==> src/rtl/fnd_pkg.sv <==
// ============================================================================
// Package : fnd_pkg
// Brief   : Shared constants, state type and helpers for the FND scan capture.
// Rev     : 1.0  initial release
// ============================================================================
`default_nettype none

package fnd_pkg;

    localparam int NUM_DIGITS = 4;

    // Active-low segment patterns, bit0 = a ... bit6 = g
    localparam logic [6:0] SEG_0     = 7'h40;
    localparam logic [6:0] SEG_1     = 7'h79;
    localparam logic [6:0] SEG_2     = 7'h24;
    localparam logic [6:0] SEG_3     = 7'h30;
    localparam logic [6:0] SEG_4     = 7'h19;
    localparam logic [6:0] SEG_5     = 7'h12;
    localparam logic [6:0] SEG_6     = 7'h02;
    localparam logic [6:0] SEG_7     = 7'h78;
    localparam logic [6:0] SEG_8     = 7'h00;
    localparam logic [6:0] SEG_9     = 7'h10;
    localparam logic [6:0] SEG_BLANK = 7'h7F;

    localparam int WEIGHT_1000 = 1000;
    localparam int WEIGHT_100  = 100;
    localparam int WEIGHT_10   = 10;
    localparam int WEIGHT_1    = 1;

    typedef enum logic [0:0] {
        ST_COLLECT = 1'b0,
        ST_PUBLISH = 1'b1
    } frame_state_t;

    function automatic logic [13:0] bcd_to_bin(input logic [15:0] bcd);
        int acc;
        acc = int'(bcd[15:12]) * WEIGHT_1000 + int'(bcd[11:8]) * WEIGHT_100
            + int'(bcd[7:4]) * WEIGHT_10 + int'(bcd[3:0]) * WEIGHT_1;
        return 14'(acc);
    endfunction

endpackage

`default_nettype wire

==> src/rtl/fnd_seg_decode.sv <==
// ============================================================================
// Module : fnd_seg_decode
// Brief  : Combinational active-low 7-segment pattern to BCD decoder.
// Rev    : 1.0  initial release
// ============================================================================
`default_nettype none

module fnd_seg_decode
    import fnd_pkg::*;
(
    input  logic [6:0] seg,
    output logic       blank,
    output logic       valid,
    output logic [3:0] bcd
);

    always_comb begin
        blank = 1'b0;
        valid = 1'b1;
        bcd   = 4'd0;
        case (seg)
            SEG_0:     bcd = 4'd0;
            SEG_1:     bcd = 4'd1;
            SEG_2:     bcd = 4'd2;
            SEG_3:     bcd = 4'd3;
            SEG_4:     bcd = 4'd4;
            SEG_5:     bcd = 4'd5;
            SEG_6:     bcd = 4'd6;
            SEG_7:     bcd = 4'd7;
            SEG_8:     bcd = 4'd8;
            SEG_9:     bcd = 4'd9;
            SEG_BLANK: begin
                valid = 1'b0;
                blank = 1'b1;
            end
            default:   valid = 1'b0;
        endcase
    end

endmodule

`default_nettype wire

==> src/rtl/fnd_scan_capture.sv <==
// ============================================================================
// Module : fnd_scan_capture
// Brief  : Captures a scanned 4-digit FND, debounces slots and reports the
//          displayed value. Define FND_DP_EN to also capture decimal points.
// Rev    : 1.0  initial release
// ============================================================================
`default_nettype none

module fnd_scan_capture
    import fnd_pkg::*;
#(
    parameter int SETTLE_CYC  = 4,
    parameter int TIMEOUT_CYC = 4096
) (
    input  logic        clk,
    input  logic        rst,
    input  logic [3:0]  fnd_com,
    input  logic [6:0]  fnd_data,
`ifdef FND_DP_EN
    input  logic        fnd_dp,
    output logic [3:0]  dp_mask,
`endif
    input  logic        err_clr,
    output logic [13:0] value,
    output logic [15:0] digits,
    output logic [3:0]  blank_mask,
    output logic        frame_valid,
    output logic        changed,
    output logic        err_seg,
    output logic        err_com,
    output logic        stalled
);

    localparam int SW = $clog2(SETTLE_CYC + 1);
    localparam int TW = $clog2(TIMEOUT_CYC + 1);

    logic [3:0]    r_com, r_com_prev;
    logic [6:0]    r_data, r_data_prev;
    logic [SW-1:0] r_settle;
    logic [TW-1:0] r_tmo;
    logic [3:0]    r_seen;
    logic [15:0]   r_dig_buf;
    logic [3:0]    r_blank_buf;
    logic          r_have_frame;
    frame_state_t  r_state;

    logic          w_com_change, w_any_change, w_sample, w_tmo_hit;
    logic          w_one_low, w_multi_low;
    logic          w_blank, w_valid;
    logic [3:0]    w_bcd, w_sel, w_seen_next;
    logic [13:0]   w_new_value;

`ifdef FND_DP_EN
    logic          r_dp, r_dp_prev;
    logic [3:0]    r_dp_buf;
    assign w_any_change = w_com_change || (r_data != r_data_prev) || (r_dp != r_dp_prev);
`else
    assign w_any_change = w_com_change || (r_data != r_data_prev);
`endif

    assign w_com_change = (r_com != r_com_prev);
    assign w_sample     = !w_any_change && (r_settle == SW'(SETTLE_CYC - 1));
    assign w_tmo_hit    = !w_com_change && (r_tmo == TW'(TIMEOUT_CYC - 1));
    assign w_one_low    = ($countones(~r_com) == 1);
    assign w_multi_low  = ($countones(~r_com) > 1);
    assign w_sel        = ~r_com;
    assign w_seen_next  = r_seen | w_sel;
    assign w_new_value  = bcd_to_bin(r_dig_buf);

    fnd_seg_decode u_dec (
        .seg   (r_data),
        .blank (w_blank),
        .valid (w_valid),
        .bcd   (w_bcd)
    );

    // Input registers, the previous copy for change detection, and the counters
    always_ff @(posedge clk or negedge rst) begin
        if (!rst) begin
            r_com       <= 4'hF;
            r_com_prev  <= 4'hF;
            r_data      <= 7'h7F;
            r_data_prev <= 7'h7F;
`ifdef FND_DP_EN
            r_dp        <= 1'b1;
            r_dp_prev   <= 1'b1;
`endif
            r_settle    <= '0;
            r_tmo       <= '0;
            stalled     <= 1'b0;
        end else begin
            r_com       <= fnd_com;
            r_com_prev  <= r_com;
            r_data      <= fnd_data;
            r_data_prev <= r_data;
`ifdef FND_DP_EN
            r_dp        <= fnd_dp;
            r_dp_prev   <= r_dp;
`endif
            if (w_any_change)
                r_settle <= '0;
            else if (r_settle != SW'(SETTLE_CYC))
                r_settle <= r_settle + 1'b1;

            if (w_com_change)
                r_tmo <= '0;
            else if (r_tmo != TW'(TIMEOUT_CYC))
                r_tmo <= r_tmo + 1'b1;

            if (w_com_change)
                stalled <= 1'b0;
            else if (w_tmo_hit)
                stalled <= 1'b1;
        end
    end

    // Slot buffer and frame FSM
    always_ff @(posedge clk or negedge rst) begin
        if (!rst) begin
            r_state      <= ST_COLLECT;
            r_seen       <= 4'h0;
            r_dig_buf    <= 16'h0;
            r_blank_buf  <= 4'h0;
            r_have_frame <= 1'b0;
            value        <= 14'd0;
            digits       <= 16'h0;
            blank_mask   <= 4'h0;
            frame_valid  <= 1'b0;
            changed      <= 1'b0;
            err_seg      <= 1'b0;
            err_com      <= 1'b0;
`ifdef FND_DP_EN
            r_dp_buf     <= 4'h0;
            dp_mask      <= 4'h0;
`endif
        end else begin
            frame_valid <= 1'b0;
            changed     <= 1'b0;
            err_seg     <= (err_seg && !err_clr) || (w_sample && w_one_low && !w_valid && !w_blank);
            err_com     <= (err_com && !err_clr) || (w_sample && w_multi_low);

            case (r_state)
                ST_COLLECT: begin
                    if (w_sample && w_one_low && (w_valid || w_blank)) begin
                        for (int i = 0; i < NUM_DIGITS; i++) begin
                            if (w_sel[i]) begin
                                r_dig_buf[i*4 +: 4] <= w_bcd;
                                r_blank_buf[i]      <= w_blank;
`ifdef FND_DP_EN
                                r_dp_buf[i]         <= !r_dp;
`endif
                            end
                        end
                        r_seen <= w_seen_next;
                        if (w_seen_next == 4'hF)
                            r_state <= ST_PUBLISH;
                    end
                end
                ST_PUBLISH: begin
                    value        <= w_new_value;
                    digits       <= r_dig_buf;
                    blank_mask   <= r_blank_buf;
`ifdef FND_DP_EN
                    dp_mask      <= r_dp_buf;
`endif
                    frame_valid  <= 1'b1;
                    changed      <= !r_have_frame || (w_new_value != value);
                    r_have_frame <= 1'b1;
                    r_seen       <= 4'h0;
                    r_state      <= ST_COLLECT;
                end
                default: r_state <= ST_COLLECT;
            endcase

            // A stalled scan abandons any partially collected frame
            if (w_tmo_hit)
                r_seen <= 4'h0;
        end
    end

endmodule

`default_nettype wire

==> config.mk <==
export PLATFORM = ihp-sg13g2
export DESIGN_NAME = fnd_scan_capture
export DESIGN_NICKNAME = d
export VERILOG_FILES = /design/src/rtl/fnd_pkg.sv /design/src/rtl/fnd_seg_decode.sv /design/src/rtl/fnd_scan_capture.sv
export SDC_FILE = /design/constraint.sdc
export NUM_CORES = 1
export LEC_CHECK = 0
export BUFFER_PORTS_ARGS = -buffer_cell sg13g2_buf_2
export CORE_AREA = 20 20 156 226
export CTS_BUF_LIST = sg13g2_buf_8
export DETAILED_ROUTE_END_ITERATION = 10
export DIE_AREA = 0 0 176 246
export GPL_TIMING_DRIVEN = 1
export PLACE_DENSITY_LB_ADDON = 0.3
export SYNTH_ARGS = -nofsm -noshare
export SYNTH_HDL_FRONTEND = slang
export SYNTH_SLANG_ARGS = --single-unit
==> constraint.sdc <==
create_clock -name clk -period 5.1 [get_ports clk]
set_input_delay 0.255 -clock clk [delete_from_list [all_inputs] [get_ports clk]]
set_output_delay 0.255 -clock clk [all_outputs]
set_load 0.03 [all_outputs]
==> Word level (Yosys, flattened, before mapping) <==
Cells that the tools add are included.
{ "word_totals": {"regBits": 103, "latchBits": 0, "ram_bits": 0, "romBits": 0, "input_bits": 14, "output_inout_bits": 39, "wordCells": 106, "n_memories": 0} }
{ "classes": {"add_sub_neg": 8, "multipliers": 3, "div": 0, "order_cmp": 1, "eq_ne": 20, "n_shift": 0, "mux": 17, "n_bitwise": 3, "reduce_logical": 29} }
{ "ops": {"columns": ["op", "count"], "rows": [
  ["$pmux W4 S9", 1],
  ["$eq A32 B2 Y1 const B", 1],
  ["$eq A7 B7 Y1 const B", 4],
  ["$mux W13", 2],
  ["$eq A7 B5 Y1 const B", 3],
  ["$add A14 B11 Y14", 1],
  ["$add A14 B4 Y14", 1],
  ["$add A14 B8 Y14", 1],
  ["$eq A7 B6 Y1 const B", 2],
  ["$ne A14 B14 Y1", 1],
  ["$add A13 B1 Y13 const B", 1],
  ["$eq A13 B12 Y1 const B", 1],
  ["$ne A13 B13 Y1 const B", 1],
  ["$reduce_and A3 Y1", 4],
  ["$mul A4 B7 Y11 const B", 1],
  ["$reduce_or A10 Y1", 1],
  ["$logic_and A1 B1 Y1", 9],
  ["$mul A4 B5 Y9 const B", 1],
  ["$mux W1", 8],
  ["$mux W4", 2],
  ["$pmux W4 S2", 1],
  ["$eq A7 B2 Y1 const B", 1],
  ["$logic_not A7 Y1", 1],
  ["$mul A4 B3 Y7 const B", 1],
  ["other kinds (17)", 31]
]} }

==> Longest topological paths before layout <==
Gate-level depths: netlist of the first run.
{ "depth": {"depth_word": 9, "depth_mapped": 16, "ltp_nobuf": 12} }

==> Hierarchy <==
A second synthesis of the first run with hierarchy kept.
{ "hier_totals": {"hier_cells": 682, "area_unflattened_um2": 11248.9} }
{ "by_module_without_submodules": {"columns": ["mod", "instances", "cells_each", "area_per_inst_um2", "seq_area_each_um2"], "rows": [
  ["fnd_scan_capture", 1, 648, 10911.5, 4996.9],
  ["fnd_seg_decode", 1, 34, 337.4, 0.0]
]} }

==> Worst setup path before layout of the first run <==
Ideal clock, no wire load.
{ "synth_timing": {"kind": "register to register", "from": "register r_dig_buf[5]", "to": "register changed", "setup_time_ns": 0.124, "arrival_ns": 1.950, "required_time_ns": 4.976, "path_slack_ns": 3.026, "path_stages_with_launch": 16, "path_buffers": 3, "period_less_slack_ns": 2.074, "cell_sequence": "dfrbpq_1 -> buf_8 -> xor2_1 -> xor2_1 -> xnor2_1 -> nand3_1 -> buf_1 -> or4_1 -> nand3_1 -> a221oi_1 -> or4_1 -> buf_4 -> o21ai_1 -> xnor2_1 -> nor4_1 -> o21ai_1"} }
{ "synth_between": {"elab_chain_len": 6} }
{ "synth_lines": {"columns": ["item", "line_no", "text"], "rows": [
  ["start, declared", "fnd_scan_capture.sv:42", "logic [15:0] r_dig_buf;"],
  ["start signal, assigned by index", "fnd_scan_capture.sv:147", "r_dig_buf[i*4 +: 4] <= w_bcd;"],
  ["$mul A4 B3 Y7", "fnd_pkg.sv:38", "+ int'(bcd[7:4]) * WEIGHT_10 + int'(bcd[3:0]) * WEIGHT_1;"],
  ["$add A14 B8 Y14", "fnd_pkg.sv:38", null],
  ["$add A14 B4 Y14", "fnd_pkg.sv:38", null],
  ["$ne A14 B14 Y1", "fnd_scan_capture.sv:167", "changed <= !r_have_frame || (w_new_value != value);"],
  ["$logic_or A1 B1 Y1", "fnd_scan_capture.sv:167", null],
  ["$mux W1", "fnd_scan_capture.sv:142", "case (r_state)"],
  ["end signal, assigned", "fnd_scan_capture.sv:167", null],
  ["end, declared", "fnd_scan_capture.sv:28", "output logic changed,"]
]} }
Every way passes these cells.
A chain may end at the register's enable or synchronous reset.

==> Worst setup path after layout of the first run <==
{ "layout_timing": {"from": "register r_dig_buf[8]", "to": "register changed"} }
{ "layout_between": {"elab_chain_len": 7} }
{ "layout_lines": {"columns": ["item", "line_no", "text"], "rows": [
  ["$mul A4 B5 Y9", "fnd_pkg.sv:37", "acc = int'(bcd[15:12]) * WEIGHT_1000 + int'(bcd[11:8]) * WEIGHT_100"],
  ["$add A14 B11 Y14", "fnd_pkg.sv:37", null],
  ["$add A14 B8 Y14", "fnd_pkg.sv:38", null],
  ["$add A14 B4 Y14", "fnd_pkg.sv:38", null],
  ["$ne A14 B14 Y1", "fnd_scan_capture.sv:167", null],
  ["$logic_or A1 B1 Y1", "fnd_scan_capture.sv:167", null],
  ["$mux W1", "fnd_scan_capture.sv:142", null]
]} }
Every way passes these cells.

==> Flow_metrics.wiki, run 1 <==
{| class="wikitable"
! Metric !! Value
|-
| Outcome || finished with violations
|-
| Violated checks || max-fanout violations
|-
| Worst reg2reg path depth || 13
|-
| CTS sink count || 102
|-
| Reg2Reg Capture Point || changed$_DFF_PN0_
|-
| Total nets after synthesis || approximately 680
|-
| Overall die area || between 40,000 and 50,000 um2
|-
| Final routed wire length divided by cell count || 25.4 um
|-
| Gate count of the mapped netlist || between 600 and 700
|-
| Initial DRC count || a little under 200
|-
| Max Clock Freq || 393 MHz
|-
| Floorplan die height || 246 um
|-
| Actual transition at the worst max-transition pin || 404 ps
|-
| Wl on Metal2 || ~11,000 um
|-
| Count of instances resized after the clock tree is built || 0
|-
| Arrival time worst endpoint || ~2700 ps
|-
| Number of max-fanout violations in the final report || 1
|-
| Hpwl dp || approximately 15,000 um
|-
| Leading area contributor after synthesis || dfrbpq_1
|-
| Commonest cells post-synth || dfrbpq_1, nor2_1, nand2_1
|-
| Antenna violations before repair || 0
|-
| Placed cells || approximately 700
|-
| Overflow left after global routing || 0
|-
| Share of the synthesized area in the top cell type || between 40% and 50%
|-
| Element type at the critical path end || flip-flop
|-
| Endpoint required time on the critical path || roughly 5200 ps
|-
| Terminating pin of the worst hold path || r_com[3]$_DFF_PN1_
|-
| Remaining antenna violation count || 0
|-
| Fin cells || 745
|-
| Predominant post-synthesis flop cell || dfrbpq_1
|-
| Diodes inserted || 0
|-
| IR drop worst, VDD || around 0.0012 V
|-
| Metal4 wire length || around 590 um
|-
| Aggregate global-route resource usage || under 10%
|-
| Cell depth of the worst hold path || 2
|-
| Cell class contributing the biggest share of worst-path delay || simple AND/OR/NAND/NOR gates
|-
| Placer's final routability congestion estimate || 0.492
|-
| Number of vias after detailed routing || about 4,800
|-
| Standard-cell row count || 53
|-
| Master cell of the clock root buffer || buf_8
|-
| CTS tree || built
|-
| Top area cells in the synthesized netlist || dfrbpq_1, xnor2_1, mux2_1
|-
| Total Neg Setup Slack || 0 ps
|-
| Core area || 27,200 um2
|-
| Worst-path cell with the longest stage delay || dfrbpq_1
|-
| H-tree levels || 4
|-
| Buffers inserted during post-CTS setup optimization || 0
|-
| Post-synth design cell area || approximately 11,000 um2
|-
| Clock latency at the later pin of the worst-skew pair || around 230 ps
|-
| Seq cells post-synth || between 100 and 150
|-
| Critical-path cell list || buf_1 > nor2b_1 > xnor2_1 > xor2_1 > xnor2_1 > and3_2 > nor3_1 > nor4_1 > o21ai_1 > mux2_1 > nand4_1 > nand4_1 > o21ai_1
|-
| Startpoint type of the worst setup path || flip-flop
|-
| Worst path max stage delay || about 280 ps
|-
| Hold buffer count at cts || 0
|-
| Setup slack of the most critical reg-to-reg path || approximately 2600 ps
|-
| Routed via count divided by cell count || 6.43
|-
| Die boundary width || between 150 and 200 um
|-
| Share of cells above drive strength 1 || 10.1%
|-
| HP Start || fnd_com[3]
|-
| Clock-pin slew reported for the worst setup and hold paths after clock tree synthesis || around 30 ps
|-
| Power density over the cells || between 100 and 150 nW/um2
|-
| Via count of the first global-routing pass || 4,700
|-
| Number of pins exceeding their max-slew limit in the final report || 0
|-
| Final routed DRC violation total || 0
|-
| Fin nets || 751
|-
| Most repeated cell in the gate-level netlist after synthesis || dfrbpq_1
|-
| Number of maximum-capacitance constraint violations || 0
|-
| First-pass GRT wire length || 30,100 um
|-
| Syn avg cell area || 16.2 um2
|-
| Setup violation total in the final timing report || 0
|-
| Largest net degree at the start of global routing || 17
|-
| Class of the tightest hold or removal check || in -> reg
|-
| Post-detailed-routing wire length || about 19,000 um
|-
| Bufs and invs on worst path || 1
|-
| Clock Tree Buf Depth || 2
|-
| Reg2reg start || r_dig_buf[8]$_DFFE_PN0P_
|-
| Starting density of the core || around two fifths
|-
| Relative slew margins || 83.9%
|-
| Critical path class || reg -> reg
|-
| Total CTS buffers || 17
|-
| Number of endpoints with negative hold slack in the final report || 0
|-
| Setup repair after global routing missed its margin || no
|-
| Post-synth cell types || 34
|-
| Max Fanout on Critical Path || 8
|-
| Minimum clock period || 2550 ps
|-
| Pre-Repair DR Iteration Count || 4
|-
| Standby leakage power || ~1.0 uW
|-
| Warning count from the yosys run || 1
|-
| Input/output buffers || 52
|-
| Share of the clock period used by the worst path after layout || between 40 and 50%
|-
| Boundary Pins || 53
|-
| Fin Clk Skew || between 5 and 6 ps
|-
| Routed length on Metal3 || about 7000 um
|-
| Inserted tap cell count || 0
|-
| Area growth, synth to finish || 7.48%
|-
| Sequential area share after synthesis || between 40% and 50%
|}
[per-layer routing]
metal	up-vias	part of all wire, %	GRT usage, %
Metal5	-	0	0
Metal4	0	3.1	0
Metal3	123	37	7.78
Metal2	2190	60	17.3
Metal1	2476	-	-
[area by class of cell]
cell class / count / area [um2]
inverters: 35 / 191
fillers: 1656 / 15600
multi-input cells: 484 / 5190
repair buffers: 97 / 798
clock buffers: 17 / 401
flip-flops and latches: 102 / 5000
clock inverters: 10 / 54.4
[through the flow]
stage                     total power (uW)  instance area (um2)  setup slack (ps)  hold slack [ps]  util (%)
after floorplan                       1110                10800              3030              191         -
after global placement                1130                11200              2660              226      41.1
after detailed placement              1130                11200              2600              235      41.1
after CTS                             1580                11600              2590              106      42.7
after global routing                  1620                11600              2360             99.4      42.7
final                                 1570                11600              2550              126      42.7
[worst reg2reg max path, stage by stage, from the launching register on]
cell and delay (ps):
dfrbpq_1 280, buf_1 210, nor2b_1 150, xnor2_1 150
xor2_1 160, xnor2_1 250, and3_2 240, nor3_1 70
nor4_1 250, o21ai_1 240, mux2_1 190, nand4_1 120
nand4_1 80, o21ai_1 50
[flip-flops by register name, summed over array words and instances, names as in the netlist, 3 cells and up]
| name | flops |
|---|---|
| r_dig_buf | 16 |
| r_settle | 3 |
| r_com_prev | 4 |
| r_data_prev | 7 |
| digits | 15 |
| value | 14 |
| r_data | 7 |
| r_com | 4 |
| r_tmo | 13 |
| blank_mask | 4 |
| r_blank_buf | 4 |
| r_seen | 4 |
[cells by family (layout without fill, tap and decap cells)]
| family | after synthesis | in the layout | share of synthesized area (%) |
|---|---|---|---|
| simple gates | 255 | 255 | 21.0 |
| compound gates | 115 | 115 | 10.5 |
| flops | 102 | 102 | 46.2 |
| buf+inv | 82 | 159 | 5.87 |
| xor+xnor | 79 | 79 | 10.6 |
| mux | 35 | 35 | 5.87 |
[cells in the final DEF, fill, tap and decap left out, drive strengths merged, types with 7 or more instances in the layout]
cell    synthesis  routed
a21o           10      10
a21oi          42      42
a221oi          7       7
and2           14      14
and3            8       8
buf            47     114
dfrbpq        102     102
inv            35      45
mux2           35      35
nand2          55      55
nand2b          8       8
nand3          23      23
nand3b          7       7
nand4          11      11
nor2           56      56
nor2b          19      19
nor3           20      20
nor4           11      11
o21ai          51      51
or2            13      13
xnor2          52      52
xor2           27      27
[power by group]
group / switching [uW] / internal (uW) / total [uW]
logic: 21.5 / 12.2 / 33.8
registers: 5.03 / 1080 / 1090
clock network: 199 / 249 / 449
[worst max-delay path by stage]
stage / from / end / depth (start not counted)
after CTS: r_dig_buf[8]$_DFFE_PN0P_ / changed$_DFF_PN0_ / 13
after detailed placement: r_dig_buf[8]$_DFFE_PN0P_ / changed$_DFF_PN0_ / 13
final: r_dig_buf[8]$_DFFE_PN0P_ / changed$_DFF_PN0_ / 13
after global placement: r_dig_buf[8]$_DFFE_PN0P_ / changed$_DFF_PN0_ / 13
after floorplan: r_dig_buf[5]$_DFFE_PN0P_ / changed$_DFF_PN0_ / 15
after global routing: r_dig_buf[8]$_DFFE_PN0P_ / changed$_DFF_PN0_ / 13
(Power assumes the default switching activity.)
==> run 2, diff against run 1 <==
==> constraint.sdc (replaced) <==
create_clock -name clk -period 2.4 [get_ports clk]
set_input_delay 0.12 -clock clk [delete_from_list [all_inputs] [get_ports clk]]
set_output_delay 0.12 -clock clk [all_outputs]
set_load 0.03 [all_outputs]
==> Flow_metrics.wiki, run 2 (synthesis results as in run 1) <==
{| class="wikitable"
! Metric !! Value
|-
| Outcome || finished with violations
|-
| Violated checks || max-fanout violations
|-
| Number of pins exceeding their max-slew limit in the final report || 0
|-
| Input/output buffers || 52
|-
| Setup slack of the most critical reg-to-reg path || about 72 ps
|-
| Setup violation total in the final timing report || 0
|-
| Routed length on Metal3 || between 6000 and 7000 um
|-
| Fin cells || a little under 800
|-
| First-pass GRT wire length || 30,500 um
|-
| Minimum clock period || approximately 2300 ps
|-
| Clock power share || 28.5%
|-
| Metal4 wire length || about 1000 um
|-
| Starting density of the core || 39.8%
|-
| Power density over the cells || between 200 and 300 nW/um2
|-
| Critical path class || reg -> reg
|-
| Reg with most FFs || r_dig_buf
|-
| Number of max-fanout violations in the final report || 1
|-
| Placer's final routability congestion estimate || 0.490
|-
| Aggregate global-route resource usage || slightly above 6%
|-
| Core area || 27,200 um2
|-
| Hpwl dp || between 15,000 and 20,000 um
|-
| Final routed DRC violation total || 0
|-
| Standby leakage power || roughly 1.0 uW
|-
| IR drop worst, VDD || ~0.0033 V
|-
| Relative slew margins || approximately 87%
|-
| Sw Share || 14.4%
|-
| Standard-cell row count || between 50 and 60
|-
| Reg2reg start || r_dig_buf[7]$_DFFE_PN0P_
|-
| Largest net degree at the start of global routing || 17
|-
| Number of vias after detailed routing || 4,923
|-
| Clock-pin slew reported for the worst setup and hold paths after clock tree synthesis || around 40 ps
|-
| Worst reg2reg path depth || 13
|-
| Number of maximum-capacitance constraint violations || 0
|-
| H-tree levels || 4
|-
| Clock Tree Buf Depth || 2
|-
| Remaining antenna violation count || 0
|-
| Seq pwr share || 69.1%
|-
| Largest registers || r_dig_buf x16, digits x15, value x14
|-
| Placed cells || 732
|-
| Inserted tap cell count || 0
|-
| Final core utilization || between 40% and 50%
|-
| Post-detailed-routing wire length || approximately 20,000 um
|-
| P_int || ~2900 uW
|-
| Fin Clk Skew || about 8.6 ps
|-
| CTS sink count || ~100
|-
| Share of cells above drive strength 1 || between 10 and 15%
|-
| Actual transition at the worst max-transition pin || approximately 340 ps
|-
| Placed Area || 11,300 um2
|-
| Clock latency at the later pin of the worst-skew pair || 240 ps
|-
| Floorplan die height || between 200 and 250 um
|-
| Total CTS buffers || 17
|-
| Total design power || 3350 uW
|-
| Boundary Pins || between 50 and 60
|-
| Total Neg Setup Slack || 0 ps
|-
| CTS tree || built
|-
| Overflow left after global routing || 0
|-
| Routed via count divided by cell count || 6.23
|-
| Wl on Metal2 || approximately 12,000 um
|-
| Cell depth of the worst hold path || 3
|-
| Element type at the critical path end || flip-flop
|-
| Class of the tightest hold or removal check || in -> reg
|-
| Fin nets || between 700 and 800
|-
| Highest routing layer actually used || Metal4
|-
| Combinational group share of total power || under 10%
|-
| Max reg flops || 16
|-
| Endpoint required time on the critical path || around 2500 ps
|-
| Most frequent standard cell in the layout excluding fill and tap cells || dfrbpq_1
|-
| Initial DRC count || 183
|-
| Net switching power of the design || approximately 480 uW
|-
| Startpoint type of the worst setup path || flip-flop
|-
| Final routed wire length divided by cell count || 24.9 um
|-
| Pre-Repair DR Iteration Count || 5
|-
| Max Clock Freq || 429 MHz
|-
| Area growth, synth to finish || 11.9%
|-
| Terminating pin of the worst hold path || err_seg$_DFF_PN0_
|-
| Share of the clock period used by the worst path after layout || a little over nine tenths
|-
| Die boundary width || around 180 um
|-
| Reg2Reg Capture Point || changed$_DFF_PN0_
|-
| Arrival time worst endpoint || between 2000 and 2500 ps
|-
| Antenna violations before repair || 0
|-
| HP Start || err_clr
|-
| Diodes inserted || 0
|-
| Overall die area || 43,300 um2
|-
| Commonest cells after routing, fill and taps aside || dfrbpq_1, buf_1, buf_2
|-
| Number of endpoints with negative hold slack in the final report || 0
|-
| Master cell of the clock root buffer || buf_8
|-
| Final standard cell area without fillers || 12,100 um2
|-
| Via count of the first global-routing pass || about 4,700
|-
| Max Fanout on Critical Path || 6
|}
[run 2: worst max path at each step]
stage | endpoint | cells past startpoint | slack [ps] | start
after floorplan | changed$_DFF_PN0_ | 15 | 330 | r_dig_buf[5]$_DFFE_PN0P_
after global placement | changed$_DFF_PN0_ | 12 | 150 | r_dig_buf[7]$_DFFE_PN0P_
after detailed placement | changed$_DFF_PN0_ | 12 | 10 | r_dig_buf[7]$_DFFE_PN0P_
after CTS | changed$_DFF_PN0_ | 12 | 20 | r_dig_buf[7]$_DFFE_PN0P_
after global routing | changed$_DFF_PN0_ | 13 | -50 | r_dig_buf[4]$_DFFE_PN0P_
final | changed$_DFF_PN0_ | 13 | 70 | r_dig_buf[7]$_DFFE_PN0P_
[run 2: power by group through the flow]
stage	Sequential (uW)	Combinational (uW)	Clock [uW]
floorplan	2330	36.8	0
global placement	2340	70.8	0
detailed placement	2340	73.7	0
CTS	2310	84.7	983
global route	2310	92.4	1050
finish	2310	83.4	953
[run 2: cell type report]
class                   instances  area (um2)
clock buffers                  17         401
clock inverters                10        54.4
fillers                      1653       15100
inverters                      35         191
multi-input cells             484        5230
flip-flops and latches        102        5000
repair buffers                142        1240
[run 2: repair_timing]
action,4_1_cts,5_1_grt
hold buffers,11,0
setup buffers,0,20
resized for setup,0,11
endpoints found under the setup margin,0,3
hold endpoints to repair,11,0
[run 2: metrics by stage]
stage	hold WS (ps)	setup slack, ps
finish	84.8	71.5
global route	69.7	-48.2
CTS	72.1	15.1
detailed placement	223	14.5
global placement	224	147
floorplan	171	326
[run 2: metal layers]
metal   track usage, %  up-vias
Metal1               -     2572
Metal2            17.6     2197
Metal3            7.52      154
Metal4           0.319        0
Metal5               0        -
[run 2: worst max-delay path, cell delays in order, from the launching register on]
cell and delay (ps):
dfrbpq_2 210, xor2_1 170, xnor2_1 150, o21ai_1 210
nand3_1 230, and2_1 140, a221oi_1 150, buf_2 130
nor4_2 50, o21ai_1 240, mux2_1 240, nand4_1 60
nand4_1 160, o21ai_1 70
==> run 3, diff against run 2 <==
--- a/config.mk
+++ b/config.mk
@@ -5,11 +5,12 @@
 export SDC_FILE = /design/constraint.sdc
 export NUM_CORES = 1
 export LEC_CHECK = 0
+export ABC_AREA = 1
 export BUFFER_PORTS_ARGS = -buffer_cell sg13g2_buf_2
-export CORE_AREA = 20 20 156 226
+export CORE_AREA = 20 20 150 218
 export CTS_BUF_LIST = sg13g2_buf_8
 export DETAILED_ROUTE_END_ITERATION = 10
-export DIE_AREA = 0 0 176 246
+export DIE_AREA = 0 0 170 238
 export GPL_TIMING_DRIVEN = 1
 export PLACE_DENSITY_LB_ADDON = 0.3
 export SYNTH_ARGS = -nofsm -noshare
==> Flow_metrics.wiki, run 3 <==
{| class="wikitable"
! Metric !! Value
|-
| Most frequent standard cell in the layout excluding fill and tap cells || dfrbpq_1
|-
| Max Clock Freq || 409 MHz
|-
| Total CTS buffers || 17
|-
| First-pass GRT wire length || 26,400 um
|-
| Fin Clk Skew || around 6.0 ps
|-
| Max Fanout on Critical Path || 6
|-
| Combined flip-flop and latch cell area || approximately 5000 um2
|-
| Number of maximum-capacitance constraint violations || 0
|-
| Worst path max stage delay || between 200 and 250 ps
|-
| Number of max-fanout violations in the final report || 1
|-
| Total design power || approximately 3300 uW
|-
| Worst-path cell with the longest stage delay || dfrbpq_2
|-
| Worst slack, placed || around 85 ps
|-
| Core area || 25,000 um2
|-
| Number of pins exceeding their max-slew limit in the final report || 0
|-
| Top cell by count, worst path || buf_1
|-
| Arrival time worst endpoint || roughly 2500 ps
|-
| Sw Share || 14.2%
|-
| Clock Tree Buf Depth || 2
|-
| Class of the tightest hold or removal check || in -> reg
|-
| Aggregate global-route resource usage || under 10%
|-
| Input/output buffers || 52
|-
| Inserted tap cell count || 0
|-
| Net switching power of the design || approximately 470 uW
|-
| Initial DRC count || around 250
|-
| GR Util Metal4 || 0%
|-
| Standby leakage power || 0.900 uW
|-
| Startpoint type of the worst setup path || flip-flop
|-
| Starting density of the core || between 30 and 40%
|-
| Number of endpoints with negative hold slack in the final report || 0
|-
| Minimum setup slack in the final design || -42.2 ps
|-
| IR drop worst, VDD || 0.00439 V
|-
| Post-detailed-routing wire length || between 15,000 and 20,000 um
|-
| Clock-pin slew reported for the worst setup and hold paths after clock tree synthesis || approximately 30 ps
|-
| Total nets after synthesis || between 600 and 700
|-
| Minimum clock period || ~2400 ps
|-
| Seq pwr share || about 70%
|-
| Max reg flops || 16
|-
| Post-synth design cell area || 9950 um2
|-
| Reg with most FFs || r_dig_buf
|-
| Commonest cells after routing, fill and taps aside || dfrbpq_1, nand2_1, buf_1
|-
| Share of the synthesized area in the top cell type || approximately 50%
|-
| Largest net degree at the start of global routing || 17
|-
| Combinational group share of total power || under 10%
|-
| Number of vias after detailed routing || approximately 4,600
|-
| Diodes inserted || 0
|-
| H-tree levels || 4
|-
| Syn avg cell area || about 16 um2
|-
| Antenna violations before repair || 0
|-
| Sequential area share after synthesis || approximately 50%
|-
| Floorplan die height || between 200 and 250 um
|-
| Routed via count divided by cell count || ~5.8
|-
| Element type at the critical path end || flip-flop
|-
| CTS sink count || between 100 and 150
|-
| Overall die area || ~40,000 um2
|-
| Area of the multi-input gates || ~4200 um2
|-
| Pre-Repair DR Iteration Count || 4
|-
| Largest registers || r_dig_buf x16, digits x15, value x14
|-
| Gate count of the mapped netlist || 640
|-
| P_int || approximately 2900 uW
|-
| Total Neg Setup Slack || -42.2 ps
|-
| Violated checks || max-fanout violations, negative setup slack
|-
| Final core utilization || between 40% and 50%
|-
| Commonest cells post-synth || dfrbpq_1, nand2_1, inv_1
|-
| Die boundary width || roughly 170 um
|-
| Overflow left after global routing || 0
|-
| Relative slew margins || between 80% and 90%
|-
| Number of filler cells placed in the layout || roughly 1,500
|-
| Actual transition at the worst max-transition pin || between 400 and 500 ps
|-
| Layer carrying the most global-route usage || Metal2
|-
| Fin nets || roughly 790
|-
| Remaining antenna violation count || 0
|-
| Boundary Pins || 53
|-
| Hpwl dp || ~13,000 um
|-
| Standard-cell row count || just over 50
|-
| Critical path class || reg -> reg
|-
| Seq cells post-synth || just over 100
|-
| CTS tree || built
|-
| Share of the clock period used by the worst path after layout || 102%
|-
| Power density over the cells || about 300 nW/um2
|-
| Predominant post-synthesis flop cell || dfrbpq_1
|-
| Setup repair after global routing missed its margin || yes
|-
| Area growth, synth to finish || 14.6%
|-
| Warning count from the yosys run || 1
|-
| Clock latency at the later pin of the worst-skew pair || roughly 230 ps
|-
| Metal3 track demand over resource || under 10%
|-
| Placer's final routability congestion estimate || between 0.4 and 0.5
|-
| Outcome || finished with violations
|-
| Endpoint required time on the critical path || approximately 2500 ps
|-
| Clock power share || between 20 and 30%
|-
| Final routed wire length divided by cell count || ~22 um
|-
| Routing usage on Metal2 || between 10% and 20%
|-
| Final routed DRC violation total || 0
|-
| Top area cells in the synthesized netlist || dfrbpq_1, nand2_1, nor2_1
|-
| Share of cells above drive strength 1 || 16.8%
|-
| Master cell of the clock root buffer || buf_8
|-
| Most repeated cell in the gate-level netlist after synthesis || dfrbpq_1
|-
| Via count of the first global-routing pass || around 4,300
|-
| Leading area contributor after synthesis || dfrbpq_1
|-
| Post-synth cell types || 33
|-
| Setup violation total in the final timing report || 1
|}
## run 3: final timing paths
path                                          start                        to  slack [ps]  cells past startpoint
max reg2reg                r_dig_buf[8]$_DFFE_PN0P_  r_dig_buf[8]$_DFFE_PN0P_         -40                     30
max                        r_dig_buf[8]$_DFFE_PN0P_  r_dig_buf[8]$_DFFE_PN0P_         -40                     30
max in group asynchronous                       rst  r_dig_buf[8]$_DFFE_PN0P_        1510                      4
min                                         err_clr         err_com$_DFF_PN0_          90                      4
min reg2reg                     r_data[5]$_DFF_PN1_  r_data_prev[5]$_DFF_PN1_         230                      0
min in group asynchronous                       rst      r_tmo[3]$_DFFE_PN0P_         140                      1
## run 3: kinds of logic (layout without fill, tap and decap cells)
logic type / after synthesis / in the layout / share of synthesized area (%)
and+or+nand+nor: 293 / 293 / 25.1
DFF: 102 / 102 / 50.2
buffers and inverters: 100 / 246 / 7.64
AOI/OAI and AO/OA: 84 / 84 / 7.80
xor gates and xnor gates: 51 / 51 / 7.44
muxes: 10 / 10 / 1.82
## run 3: worst max-delay path: cells and delay by family, from the launching register on
kind                   cells  cell delay, ps
AO/OA/AOI/OAI              1              40
buffers and inverters     28            1990
flip-flops                 1             230
AND/OR/NAND/NOR            1              60
## run 3: per-stage QoR
step	std cells	cell area, um2	hold slack (ps)
2_1_floorplan	640	9950	171
3_3_place_gp	705	10400	223
3_5_place_dp	705	10400	227
4_1_cts	743	11000	72.2
5_1_grt	786	11400	81.0
6_report	786	11400	90.0
## run 3: final cells by class
type	count	area share [%]
clock buffers	17	3.52
clock inverters	10	0.477
inverters	76	3.90
multi-input cells	438	37.1
flip-flops and latches	102	44.0
repair buffers	143	11.0
## run 3: repair_timing
action / CTS / global route
hold endpoints to repair: 11 / 0
setup buffers: 0 / 43
gates resized for setup: 0 / 26
endpoints found under the setup margin: 0 / 2
hold buffers: 11 / 0
## run 3: layer usage
metal | vias up | wire (um)
Metal2 | 2011 | 9820
Metal4 | 2 | 743
Metal3 | 124 | 6760
Metal5 | - | 5
Metal1 | 2420 | -
## run 3: power by group through the flow
stage                     logic (uW)  registers (uW)  clock network (uW)
final                           75.4            2320                 949
after global routing            83.5            2320                1030
after CTS                       76.4            2310                 977
after detailed placement        65.7            2340                   0
after global placement          62.7            2340                   0
after floorplan                 28.2            2330                   0
